[config.mk]
export PLATFORM = asap7
export DESIGN_NAME = srlatch_seq
export DESIGN_NICKNAME = d
export VERILOG_FILES = /design/src/rtl/srlatch_seq.sv
export SDC_FILE = /design/constraint.sdc
export NUM_CORES = 1
export LEC_CHECK = 0
export BUFFER_PORTS_ARGS = -buffer_cell BUFx2_ASAP7_75t_R
export CAP_MARGIN = 20
export CORE_MARGIN = 1
export CORE_UTILIZATION = 50
export CORNER = BC
export CTS_CLUSTER_SIZE = 8
export DETAILED_ROUTE_END_ITERATION = 7
export GPL_TIMING_DRIVEN = 0
export PLACE_DENSITY_LB_ADDON = 0.1
export SETUP_SLACK_MARGIN = 20.0
export SYNTH_ARGS = -nofsm -noshare
export SYNTH_HDL_FRONTEND = slang
export SYNTH_SLANG_ARGS = --single-unit
[constraint.sdc]
# times in ps, capacitances in fF
create_clock -name clk -period 480 [get_ports clk]
set_input_delay 48 -clock clk [delete_from_list [all_inputs] [get_ports clk]]
set_output_delay 48 -clock clk [all_outputs]
set_load 0.5 [all_outputs]
[src/rtl/srlatch_seq.sv]
`default_nettype none
// ============================================================================
//  Module      : srlatch_seq
//  Description : Two-requester sequencer for a bank of four S/R latches.
//                Arbitrates round-robin between requesters A and B, drives
//                a timed set/reset pulse, waits a guard interval, then reads
//                the latch back and reports completion and mismatches.
//  Revision    : 1.0 - initial release
// ============================================================================
module srlatch_seq #(
    parameter int PULSE_W = 2,
    parameter int GUARD_W = 1
) (
    input  logic       clk,
    input  logic       rst,        // asynchronous, active-low
    input  logic       a_valid,
    input  logic       a_op,
    input  logic [1:0] a_idx,
    output logic       a_ready,
    input  logic       b_valid,
    input  logic       b_op,
    input  logic [1:0] b_idx,
    output logic       b_ready,
    output logic [3:0] s,
    output logic [3:0] r,
    input  logic [3:0] q_fb,
    output logic       done,
    output logic       done_id,
    output logic       err,
    output logic [3:0] err_cnt,
    output logic       busy
);

    localparam logic [3:0] c_PULSE_LAST = 4'(PULSE_W - 1);
    localparam logic [3:0] c_GUARD_LAST = 4'(GUARD_W - 1);
    localparam logic [3:0] c_CNT_MAX    = 4'hF;

    typedef enum logic [1:0] {
        IDLE  = 2'd0,
        PULSE = 2'd1,
        GUARD = 2'd2,
        CHECK = 2'd3
    } state_t;

    state_t     r_state;
    logic       r_op;
    logic [1:0] r_idx;
    logic       r_id;
    logic       r_last_grant;   // 0 = A granted last, 1 = B granted last
    logic [3:0] r_cnt;
    logic [3:0] r_s;
    logic [3:0] r_r;
    logic [3:0] r_err_cnt;

    logic       w_idle;
    logic       w_grant_a;
    logic       w_grant_b;
    logic       w_sel_op;
    logic [1:0] w_sel_idx;
    logic [3:0] w_onehot;
    logic       w_mismatch;

    // Round-robin arbitration: on a tie the requester not served last wins
    always_comb begin
        w_idle    = (r_state == IDLE);
        w_grant_a = a_valid && (!b_valid || r_last_grant);
        w_grant_b = b_valid && (!a_valid || !r_last_grant);
        w_sel_op  = w_grant_a ? a_op  : b_op;
        w_sel_idx = w_grant_a ? a_idx : b_idx;
        w_onehot  = 4'b0001 << w_sel_idx;
    end

    assign a_ready = w_idle && w_grant_a;
    assign b_ready = w_idle && w_grant_b;

    // Completion status is decoded from the state register; q_fb is only
    // looked at while in CHECK.
    assign w_mismatch = (q_fb[r_idx] != r_op);
    assign done       = (r_state == CHECK);
    assign done_id    = done && r_id;
    assign err        = done && w_mismatch;
    assign busy       = (r_state != IDLE);
    assign s          = r_s;
    assign r          = r_r;
    assign err_cnt    = r_err_cnt;

    // Sequencer FSM: accept, pulse, guard, check
    always_ff @(posedge clk or negedge rst) begin
        if (!rst) begin
            r_state      <= IDLE;
            r_op         <= 1'b0;
            r_idx        <= 2'd0;
            r_id         <= 1'b0;
            r_last_grant <= 1'b1;
            r_cnt        <= 4'd0;
            r_s          <= 4'd0;
            r_r          <= 4'd0;
            r_err_cnt    <= 4'd0;
        end else begin
            case (r_state)
                IDLE: begin
                    if (a_ready || b_ready) begin
                        r_op         <= w_sel_op;
                        r_idx        <= w_sel_idx;
                        r_id         <= b_ready;
                        r_last_grant <= b_ready;
                        r_cnt        <= c_PULSE_LAST;
                        r_s          <= w_sel_op ? w_onehot : 4'd0;
                        r_r          <= w_sel_op ? 4'd0 : w_onehot;
                        r_state      <= PULSE;
                    end
                end
                PULSE: begin
                    if (r_cnt == 4'd0) begin
                        r_s     <= 4'd0;
                        r_r     <= 4'd0;
                        r_cnt   <= c_GUARD_LAST;
                        r_state <= GUARD;
                    end else begin
                        r_cnt <= r_cnt - 4'd1;
                    end
                end
                GUARD: begin
                    if (r_cnt == 4'd0) begin
                        r_state <= CHECK;
                    end else begin
                        r_cnt <= r_cnt - 4'd1;
                    end
                end
                CHECK: begin
                    if (w_mismatch && (r_err_cnt != c_CNT_MAX)) begin
                        r_err_cnt <= r_err_cnt + 4'd1;
                    end
                    r_state <= IDLE;
                end
                default: begin
                    r_state <= IDLE;
                end
            endcase
        end
    end

endmodule
`default_nettype wire

==> results of run 1 <==
registers in the layout, summed over array words and instances (netlist names):
signal / count
err_cnt: 4
r: 4
r_cnt: 4
s: 4
r_idx: 2
r_state: 2
r_id: 1
r_last_grant: 1
r_op: 1
cells in the final DEF (no fill, tap or decap), drive strengths merged, types with 2 or more instances in the layout:
cell / netlist / routed
NAND2: 7 / 7
AOI21: 7 / 7
TIEHI: 1 / 23
OA211: 4 / 4
BUF: 4 / 37
NOR2: 4 / 4
AND2: 11 / 11
AND3: 9 / 9
OA21: 7 / 7
AO31: 2 / 2
OR3: 7 / 7
AO221: 3 / 3
AO21: 12 / 12
INV: 27 / 27
AO32: 7 / 7
OR2: 3 / 3
OAI21: 4 / 4
DFFASRHQN: 23 / 23
through the flow:
stage	area [µm²]	power (mW)
5_1_grt	25.0	0.414
3_3_place_gp	24.7	0.364
4_1_cts	25.0	0.401
6_report	25.0	0.399
3_5_place_dp	24.7	0.369
2_1_floorplan	21.2	0.324
metal layers:
| layer | part of all wire (%) | wire length (µm) | global-route usage [%] | vias to the layer above |
|---|---|---|---|---|
| M7 | 0 | 0 | 0 | - |
| M6 | 0 | 0 | 0 | 0 |
| M5 | 2.9 | 11 | 2.35 | 0 |
| M4 | 9.1 | 34 | 2.30 | 15 |
| M3 | 51 | 192 | 14.8 | 83 |
| M2 | 36 | 135 | 14.3 | 825 |
| M1 | - | - | - | 587 |
cells in the mapped netlist:
master,instances
AND2x2,8
AND2x4,3
AND3x1,8
AND3x2,1
AND4x1,1
AO21x1,11
AO21x2,1
AO221x1,1
AO221x2,2
AO31x2,2
AO32x1,7
AOI21x1,7
BUFx6f,4
DFFASRHQNx1,23
INVx1,24
INVx2,2
INVx4,1
NAND2x1,6
NAND2x2,1
NAND3x1,1
NOR2x1,4
OA211x2,4
OA21x2,7
OA22x2,1
OAI21x1,4
OR2x2,3
OR3x1,5
OR3x2,1
OR3x4,1
OR4x1,1
TIEHIx1,1
report_power, final:
| group | switching, mW | total [mW] | leakage [nW] | internal [mW] |
|---|---|---|---|---|
| clock | 0.0212 | 0.0324 | 0.174 | 0.0112 |
| combinational | 0.114 | 0.233 | 9.54 | 0.119 |
| sequential | 0.0259 | 0.134 | 2.56 | 0.108 |
| total | 0.161 | 0.399 | 12.3 | 0.239 |
layout make-up:
class | count | area (µm²) | share of cell area (%)
tie | 23 | 1.01 | 4.03
inverter | 27 | 1.25 | 5.02
clock buffer | 4 | 0.292 | 1.17
sequential | 23 | 8.72 | 34.9
multi-input combinational | 91 | 9.68 | 38.7
buffer | 4 | 0.583 | 2.33
timing repair buffer | 29 | 2.11 | 8.46
tap | 46 | 1.34 | 5.37
path summary, 6_finish.rpt:
path                                      startpoint                  endpoint
worst max-delay path            r_idx[0]$_DFFE_PN0P_                       err
worst min-delay path                             rst      r_idx[0]$_DFFE_PN0P_
worst max register to register  r_cnt[0]$_DFFE_PN0P_          r[0]$_DFFE_PN0P_
worst min register to register      s[0]$_DFFE_PN0P_          s[0]$_DFFE_PN0P_
max in group asynchronous                        rst  r_last_grant$_DFFE_PN1P_
min in group clk                             b_valid  r_last_grant$_DFFE_PN1P_
cells by family (layout without fill, tap and decap cells):
family / after synthesis / in the layout / share of synthesized area [%]
flops: 23 / 23 / 43.0
buf+inv: 31 / 64 / 9.06
other cells: 1 / 23 / 0.216
compound gates: 47 / 47 / 26.7
simple gates: 44 / 44 / 21.0
==> flow_summary.json, run 1 <==
{
  "initial_core_util_pct": 51.7,
  "crit_arrival_ps": 192,
  "skew_ps": 3.22,
  "netlist_instances": 146,
  "crit_required_ps": 432,
  "synth_seq_cells": 23,
  "grt_pass1_wl_um": 616,
  "crit_cells": 5,
  "max-cap-violations": 0,
  "ys_types": 31,
  "die_y_um": 8.37,
  "synth.area.top_cells": "DFFASRHQNx1 (43%), INVx1 (5.2%), AO21x1 (4.7%), AO32x1 (4.0%), AOI21x1 (4.0%)",
  "num_rows": 23,
  "clk_latency_ps": 35,
  "fin_cells": 247,
  "cts_tree": "done",
  "critical_path.top_delay_family": "flip-flops",
  "max_stage_delay_ps": 58,
  "finalSetupViolations": 0,
  "outcome": "finished, final reports clean",
  "n_fill_cell": 232,
  "place_ws_ps": 278,
  "cts_hold_buf": 0,
  "cts_num_sinks": 23,
  "p_per_area_nw_per_um2": 16000,
  "synth_area_um2": 20.3,
  "holdWs_ps": 20.2,
  "worst_slack_ps": 240,
  "wl_per_cell_um": 1.51,
  "ios": 32,
  "reg2reg_slack_ps": 297,
  "diodes": 0,
  "slowest_stage": "DFFASRHQNx1",
  "hold_violations": 0,
  "postCtsResizedCells": 0,
  "cts_inserted_buffers": 3,
  "worst_pin_slew_ps": 79.4,
  "first_global_vias": 1462,
  "htree_levels": 1,
  "cp_cell_sequence": "NAND2x1, OA211x2, OR3x2, AND3x1, BUFx2",
  "dpl.hpwl_um": 295,
  "ant_nets": 0,
  "path_buf_inv": 1,
  "syn_avg_cell_area_um2": 0.139,
  "die_x_um": 8.37,
  "ff2ff_path_depth": 5,
  "route.detailed.drc": 0,
  "syn2layout_area_growth_pct": 23.2,
  "dr.pass1.iters": 2,
  "place_congestion": 0.521,
  "finalNetCount": 216,
  "hold_class": "input pin to asynchronous set/reset pin",
  "slew_viol_final": 0,
  "yosysTopAreaCell": "DFFASRHQNx1",
  "portBuffers": 29,
  "worst-setup-path-type": "register to output pin",
  "placed_cells": 243,
  "grt.total_usage_pct": 6.92,
  "drt-initial-drc-count": 18,
  "layout-drive-gt1-share_pct": 37.3,
  "yosysWarnings": 1,
  "period_needed_ps": 240,
  "core_um2": 39.2,
  "drt-total-wl_um": 374,
  "root_buffer": "BUFx2",
  "rsz0062_at_grt": "false",
  "vias": 1510,
  "seq_area_frac_synth_pct": 43.0,
  "start_kind": "register",
  "layout_worst_path_cycle_share_pct": 49.9,
  "fin_setup_tns_ps": 0,
  "crit_fanout": 5,
  "yosys.area.top_type_share_pct": 43.0,
  "leakagePower_nw": 12.3,
  "grt.overflow.total": 0,
  "postCtsSetupRepairBufs": 0,
  "vdd_drop_max_mv": 4.50,
  "clock_path_buffers": 2,
  "dieArea_um2": 70.0,
  "grt_max_degree": 24,
  "cts.clk_slew.worst_paths_ps": 28,
  "via_per_inst": 6.11,
  "critPathCaptureType": "output pin",
  "max_slew_margin_pct": 75.2,
  "max_clock_freq_mhz": 4170,
  "fin_util_pct": 63.7
}
Note: power is estimated with default switching activity, not from simulation.
==> run 2: changes to the inputs <==
Settings changed: ABC_AREA set to 1.
Clock period 480 ps to 245 ps, I/O delays scaled along.
==> run 2 against run 1 <==
  * Synthesized cell count grew 27%
  * Sequential cell count is the same
  * Critical endpoint unchanged
  * First-iteration DRC count shrank 28%
  * Critical path depth grew 3
  * Power grew 130%
  * Clock skew shrank 0.34 ps
  * Utilization shrank 0.93 points
  * Die area grew 12%
  * Global-route usage shrank 0.39 points
==> flow_summary.json, run 2 <==
{
  "cts_num_sinks": 23,
  "final_cell_mix": "INVx1 (36), BUFx2 (36), NAND2x1 (30)",
  "max-cap-violations": 0,
  "max_clock_freq_mhz": 4780,
  "rsz0062_at_grt": "false",
  "reg2reg_slack_ps": 56,
  "leakagePower_nw": 14.6,
  "vdd_drop_max_mv": 5.40,
  "netlist_instances": 186,
  "synth_common_cells": "INVx1 (36), NAND2x1 (30), DFFASRHQNx1 (23), OAI21x1 (22), NOR2x1 (18)",
  "root_buffer": "BUFx2",
  "grt_pass1_wl_um": 659,
  "r2r_start": "r_state[0]$_DFFE_PN0P_",
  "place_congestion": 0.520,
  "dieArea_um2": 78.3,
  "internal-power_uw": 503,
  "p_comb_share_pct": 63.3,
  "num_rows": 25,
  "synth_flop_cell": "DFFASRHQNx1",
  "multiInputGateArea_um2": 12.1,
  "cp_cell_sequence": "BUFx4f, INVx3, NAND2x2, NAND2x1, INVx1, OAI21x1, AOI21x1, BUFx2",
  "first_global_vias": 1576,
  "dr.pass1.iters": 2,
  "grt_max_degree": 24,
  "yosys.area.top_type_share_pct": 37.2,
  "fin_cells": 296,
  "cts_inserted_buffers": 3,
  "crit_required_ps": 221,
  "drt-total-wl_um": 378,
  "via_per_inst": 5.49,
  "diodes": 0,
  "ant_nets": 0,
  "worst_pin_slew_ps": 77.9,
  "placedInstanceArea_um2": 28.1,
  "worst_slack_ps": 35.8,
  "layout-drive-gt1-share_pct": 26.4,
  "seq_area_frac_synth_pct": 37.2,
  "hold_class": "input pin to asynchronous set/reset pin",
  "slowest_stage": "DFFASRHQNx1",
  "grt.overflow.total": 0,
  "ys_types": 26,
  "start_kind": "register",
  "place_ws_ps": 63.4,
  "p_seq_share_pct": 27.0,
  "yosysWarnings": 1,
  "syn2layout_area_growth_pct": 22.9,
  "crit_fanout": 7,
  "finalNetCount": 261,
  "async_flop_share_pct": 100,
  "die_x_um": 8.85,
  "cts.clk_slew.worst_paths_ps": 30,
  "portBuffers": 31,
  "ios": 32,
  "core_um2": 45.9,
  "skew_ps": 2.88,
  "pwr-share-clk_pct": 9.7,
  "max_slew_margin_pct": 75.7,
  "startpoint": "r_idx[0]$_DFFE_PN0P_",
  "synth.area.top_cells": "DFFASRHQNx1 (37%), NAND2x1 (11%), OAI21x1 (11%), INVx1 (6.7%), NOR2x1 (6.7%)",
  "placed_cells": 289,
  "period_needed_ps": 209,
  "critPathCaptureType": "output pin",
  "cts_tree": "done",
  "synth_area_um2": 23.4,
  "switching_share_pct": 45.2,
  "grt.total_usage_pct": 6.53,
  "die_y_um": 8.85,
  "outcome": "finished, final reports clean",
  "fin_util_pct": 62.8,
  "seqCellArea_um2": 8.72,
  "n_fill_cell": 272,
  "clk_latency_ps": 36,
  "max_stage_delay_ps": 46,
  "vias": 1626,
  "fin_setup_tns_ps": 0,
  "finalSetupViolations": 0,
  "drt-initial-drc-count": 13,
  "holdWs_ps": 4.67,
  "worst-setup-path-type": "register to output pin",
  "dpl.hpwl_um": 311,
  "p_sw_uw": 414,
  "clock_path_buffers": 2,
  "hold_violations": 0,
  "finalInstanceArea_um2": 28.8,
  "yosysMostFrequentCell": "INVx1",
  "slew_viol_final": 0,
  "wl_per_cell_um": 1.28,
  "synth_seq_cells": 23,
  "total_power_uw": 918,
  "htree_levels": 1,
  "p_per_area_nw_per_um2": 31800,
  "yosysTopAreaCell": "DFFASRHQNx1",
  "crit_arrival_ps": 185,
  "route.detailed.drc": 0,
  "initial_core_util_pct": 51.0,
  "syn_avg_cell_area_um2": 0.126,
  "layout_worst_path_cycle_share_pct": 85.4
}
[run 2: changes by cell type after synthesis, sizes merged, moves of 3 or more]
cell / change
AO221: -3
AND3: -6
OR3: -7
NOR2: +14
OA211: -4
AO32: -7
NAND2: +27
AND2: -3
OAI21: +18
OA21: -4
INV: +12
NAND3: +3
[run 2: worst paths after layout]
| path | cells past startpoint | end |
|---|---|---|
| hold reg to reg | 1 | r_cnt[0]$_DFFE_PN0P_ |
| min in group clk | 4 | r_idx[0]$_DFFE_PN0P_ |
| hold / removal | 2 | r_cnt[2]$_DFFE_PN0P_ |
| max in group asynchronous | 2 | r_last_grant$_DFFE_PN1P_ |
| setup / recovery | 8 | err |
| setup reg to reg | 8 | s[0]$_DFFE_PN0P_ |
[run 2: final cells by class]
cell class                      instances  area share, %
Sequential cell                        23           30.2
Tie cell                               23           3.49
Inverter                               39           6.32
Multi-Input combinational cell        118           42.0
Buffer                                  5           2.58
Timing Repair Buffer                   34           8.70
Tap cell                               50           5.06
Clock buffer                            4           1.57
[run 2: kinds of logic after synthesis]
kind of cell / share of synthesized area, %
AO/OA/AOI/OAI: 22.2
other: 0.187
AND/OR/NAND/NOR: 28.1
XOR/XNOR: 1.37
buffers and inverters: 10.9
flip-flops: 37.2
[run 2: metal layers]
layer / share of wire (%) / routed length [µm] / vias to the layer above / track usage [%]
M1: - / - / 666 / -
M2: 43 / 161 / 873 / 15.2
M3: 46 / 173 / 68 / 12.0
M4: 7.7 / 29 / 19 / 2.40
M5: 3.4 / 13 / 0 / 2.34
M6: 0 / 0 / 0 / 0
M7: 0 / 0 / - / 0
[run 2: worst max-delay path, delay by kind of cell, from the launching register on]
family          cells  cell delay, ps
compound gates      2              23
buf+inv             4              57
flops               1              46
simple gates        2              21
[run 2: power by group through the flow]
stage	clock network, mW	registers (mW)	logic (mW)
floorplan	0	0.248	0.491
finish	0.0890	0.248	0.581
global route	0.0951	0.251	0.610
global placement	0	0.251	0.578
CTS	0.0908	0.248	0.582
detailed placement	0	0.252	0.580
[run 2: timing repair]
action / in CTS / in global routing
resized for setup: 0 / 0
hold buffers: 1 / 0
endpoints found under the setup margin: 0 / 1
endpoints found under the hold margin: 22 / 0
setup buffers: 0 / 2
==> run 3: changes to the inputs <==
Settings changed: CORE_UTILIZATION 50 to 40.
==> run 3 against run 2 <==
  * Clock power barely moved
  * Worst setup slack got worse by 4.8 ps
  * Non-clock buffer count is 2 higher
  * Utilization down 12 points
  * Clock skew is essentially flat
  * Critical path depth stayed put
  * Critical path type unchanged
==> flow_summary.json, run 3 (synthesized netlist as in run 2, its figures left out) <==
{
  "dr_wl_m4_um": 38,
  "ant_nets": 0,
  "initial_core_util_pct": 40.7,
  "hold_class": "input pin to asynchronous set/reset pin",
  "portBuffers": 31,
  "die_x_um": 9.66,
  "leakagePower_nw": 14.8,
  "crit_required_ps": 221,
  "syn2layout_area_growth_pct": 24.4,
  "wl_per_cell_um": 1.32,
  "diodes": 0,
  "route.detailed.drc": 0,
  "cts_tree": "done",
  "top_layer": "M5",
  "grt_pass1_wl_um": 676,
  "grt_max_degree": 24,
  "drt-initial-drc-count": 39,
  "holdWs_ps": 6.16,
  "crit_arrival_ps": 190,
  "clk_latency_ps": 36,
  "max-cap-violations": 0,
  "period_needed_ps": 214,
  "first_global_vias": 1489,
  "ios": 32,
  "cts_num_sinks": 23,
  "routed-wl-m3_um": 189,
  "grt.overflow.total": 0,
  "drt-total-wl_um": 401,
  "wl_m2_um": 159,
  "final_cell_mix": "INVx1 (36), BUFx2 (36), NAND2x1 (30)",
  "worst-setup-path-type": "register to output pin",
  "die_y_um": 9.66,
  "vias": 1625,
  "via_per_inst": 5.35,
  "crit_fanout": 7,
  "finalSetupViolations": 0,
  "outcome": "finished, final reports clean",
  "skew_ps": 2.88,
  "dr.pass1.iters": 2,
  "postCtsResizedCells": 0,
  "grt.total_usage_pct": 5.80,
  "hold_violations": 0,
  "cts.clk_slew.worst_paths_ps": 29,
  "layout-drive-gt1-share_pct": 27.0,
  "slew_viol_final": 0,
  "dpl.hpwl_um": 326,
  "clock_path_buffers": 2,
  "max_clock_freq_mhz": 4670,
  "finalNetCount": 263,
  "dieArea_um2": 93.2,
  "ff2ff_path_depth": 8,
  "core_um2": 57.6,
  "worst_pin_slew_ps": 79.1,
  "critPathCaptureType": "output pin",
  "fin_setup_tns_ps": 0,
  "place_congestion": 0.522,
  "p_per_area_nw_per_um2": 31500,
  "start_kind": "register",
  "layout_worst_path_cycle_share_pct": 87.4,
  "vdd_drop_max_mv": 6.07,
  "htree_levels": 1,
  "root_buffer": "BUFx2",
  "total_power_uw": 920,
  "cts_inserted_buffers": 3,
  "rsz0062_at_grt": "false",
  "num_rows": 28,
  "max_slew_margin_pct": 75.3
}
[run 3: final timing paths]
| path | start | to | slack (ps) |
|---|---|---|---|
| setup / recovery | r_idx[0]$_DFFE_PN0P_ | err | 31 |
| setup reg to reg | r_state[0]$_DFFE_PN0P_ | s[0]$_DFFE_PN0P_ | 57 |
| min in group clk | b_idx[0] | r_idx[0]$_DFFE_PN0P_ | 16 |
| hold / removal | rst | r_cnt[3]$_DFFE_PN0P_ | 6 |
| max in group asynchronous | rst | r_last_grant$_DFFE_PN1P_ | 198 |
| hold reg to reg | r_cnt[0]$_DFFE_PN0P_ | r_cnt[0]$_DFFE_PN0P_ | 42 |
[run 3: cell type report]
| type | instances | area [µm²] |
|---|---|---|
| Buffer | 5 | 0.744 |
| Inverter | 39 | 1.82 |
| Tap cell | 56 | 1.63 |
| Clock buffer | 4 | 0.452 |
| Timing Repair Buffer | 36 | 2.68 |
| Sequential cell | 23 | 8.72 |
| Multi-Input combinational cell | 118 | 12.1 |
| Tie cell | 23 | 1.01 |
| Fill cell | 352 | 28.4 |
[run 3: report_power, final]
part	total, mW	switching, mW	internal, mW
Combinational	0.584	0.331	0.253
Clock	0.0890	0.0445	0.0445
Sequential	0.248	0.0391	0.208
[run 3: worst max-delay path: stages, from the launching register on]
cell,delay [ps]
DFFASRHQNx1,45
BUFx4f,21
INVx3,10
NAND2x2,8
NAND2x1,13
INVx1,9
OAI21x1,11
AOI21x1,16
BUFx2,18
[run 3: metrics by stage]
stage / util (%) / area (µm²) / cells / setup slack [ps]
floorplan: - / 24.4 / 208 / 72.0
global placement: 49.2 / 28.3 / 295 / 63.2
detailed placement: 49.2 / 28.3 / 295 / 63.0
CTS: 50.1 / 28.8 / 300 / 23.0
global route: 50.7 / 29.2 / 304 / 22.4
finish: 50.7 / 29.2 / 304 / 30.9
[run 3: per-layer routing]
layer  GRT usage, %  vias up
M7                0        -
M6                0        0
M5             1.99        0
M4             2.31       15
M3             10.8       61
M2             13.3      879
M1                -      670
[run 3: what timing repair did]
action                                 CTS  global route
endpoints found under the hold margin   22             0
setup buffers                            0             4
hold buffers                             1             0
setup endpoints to repair                0             1
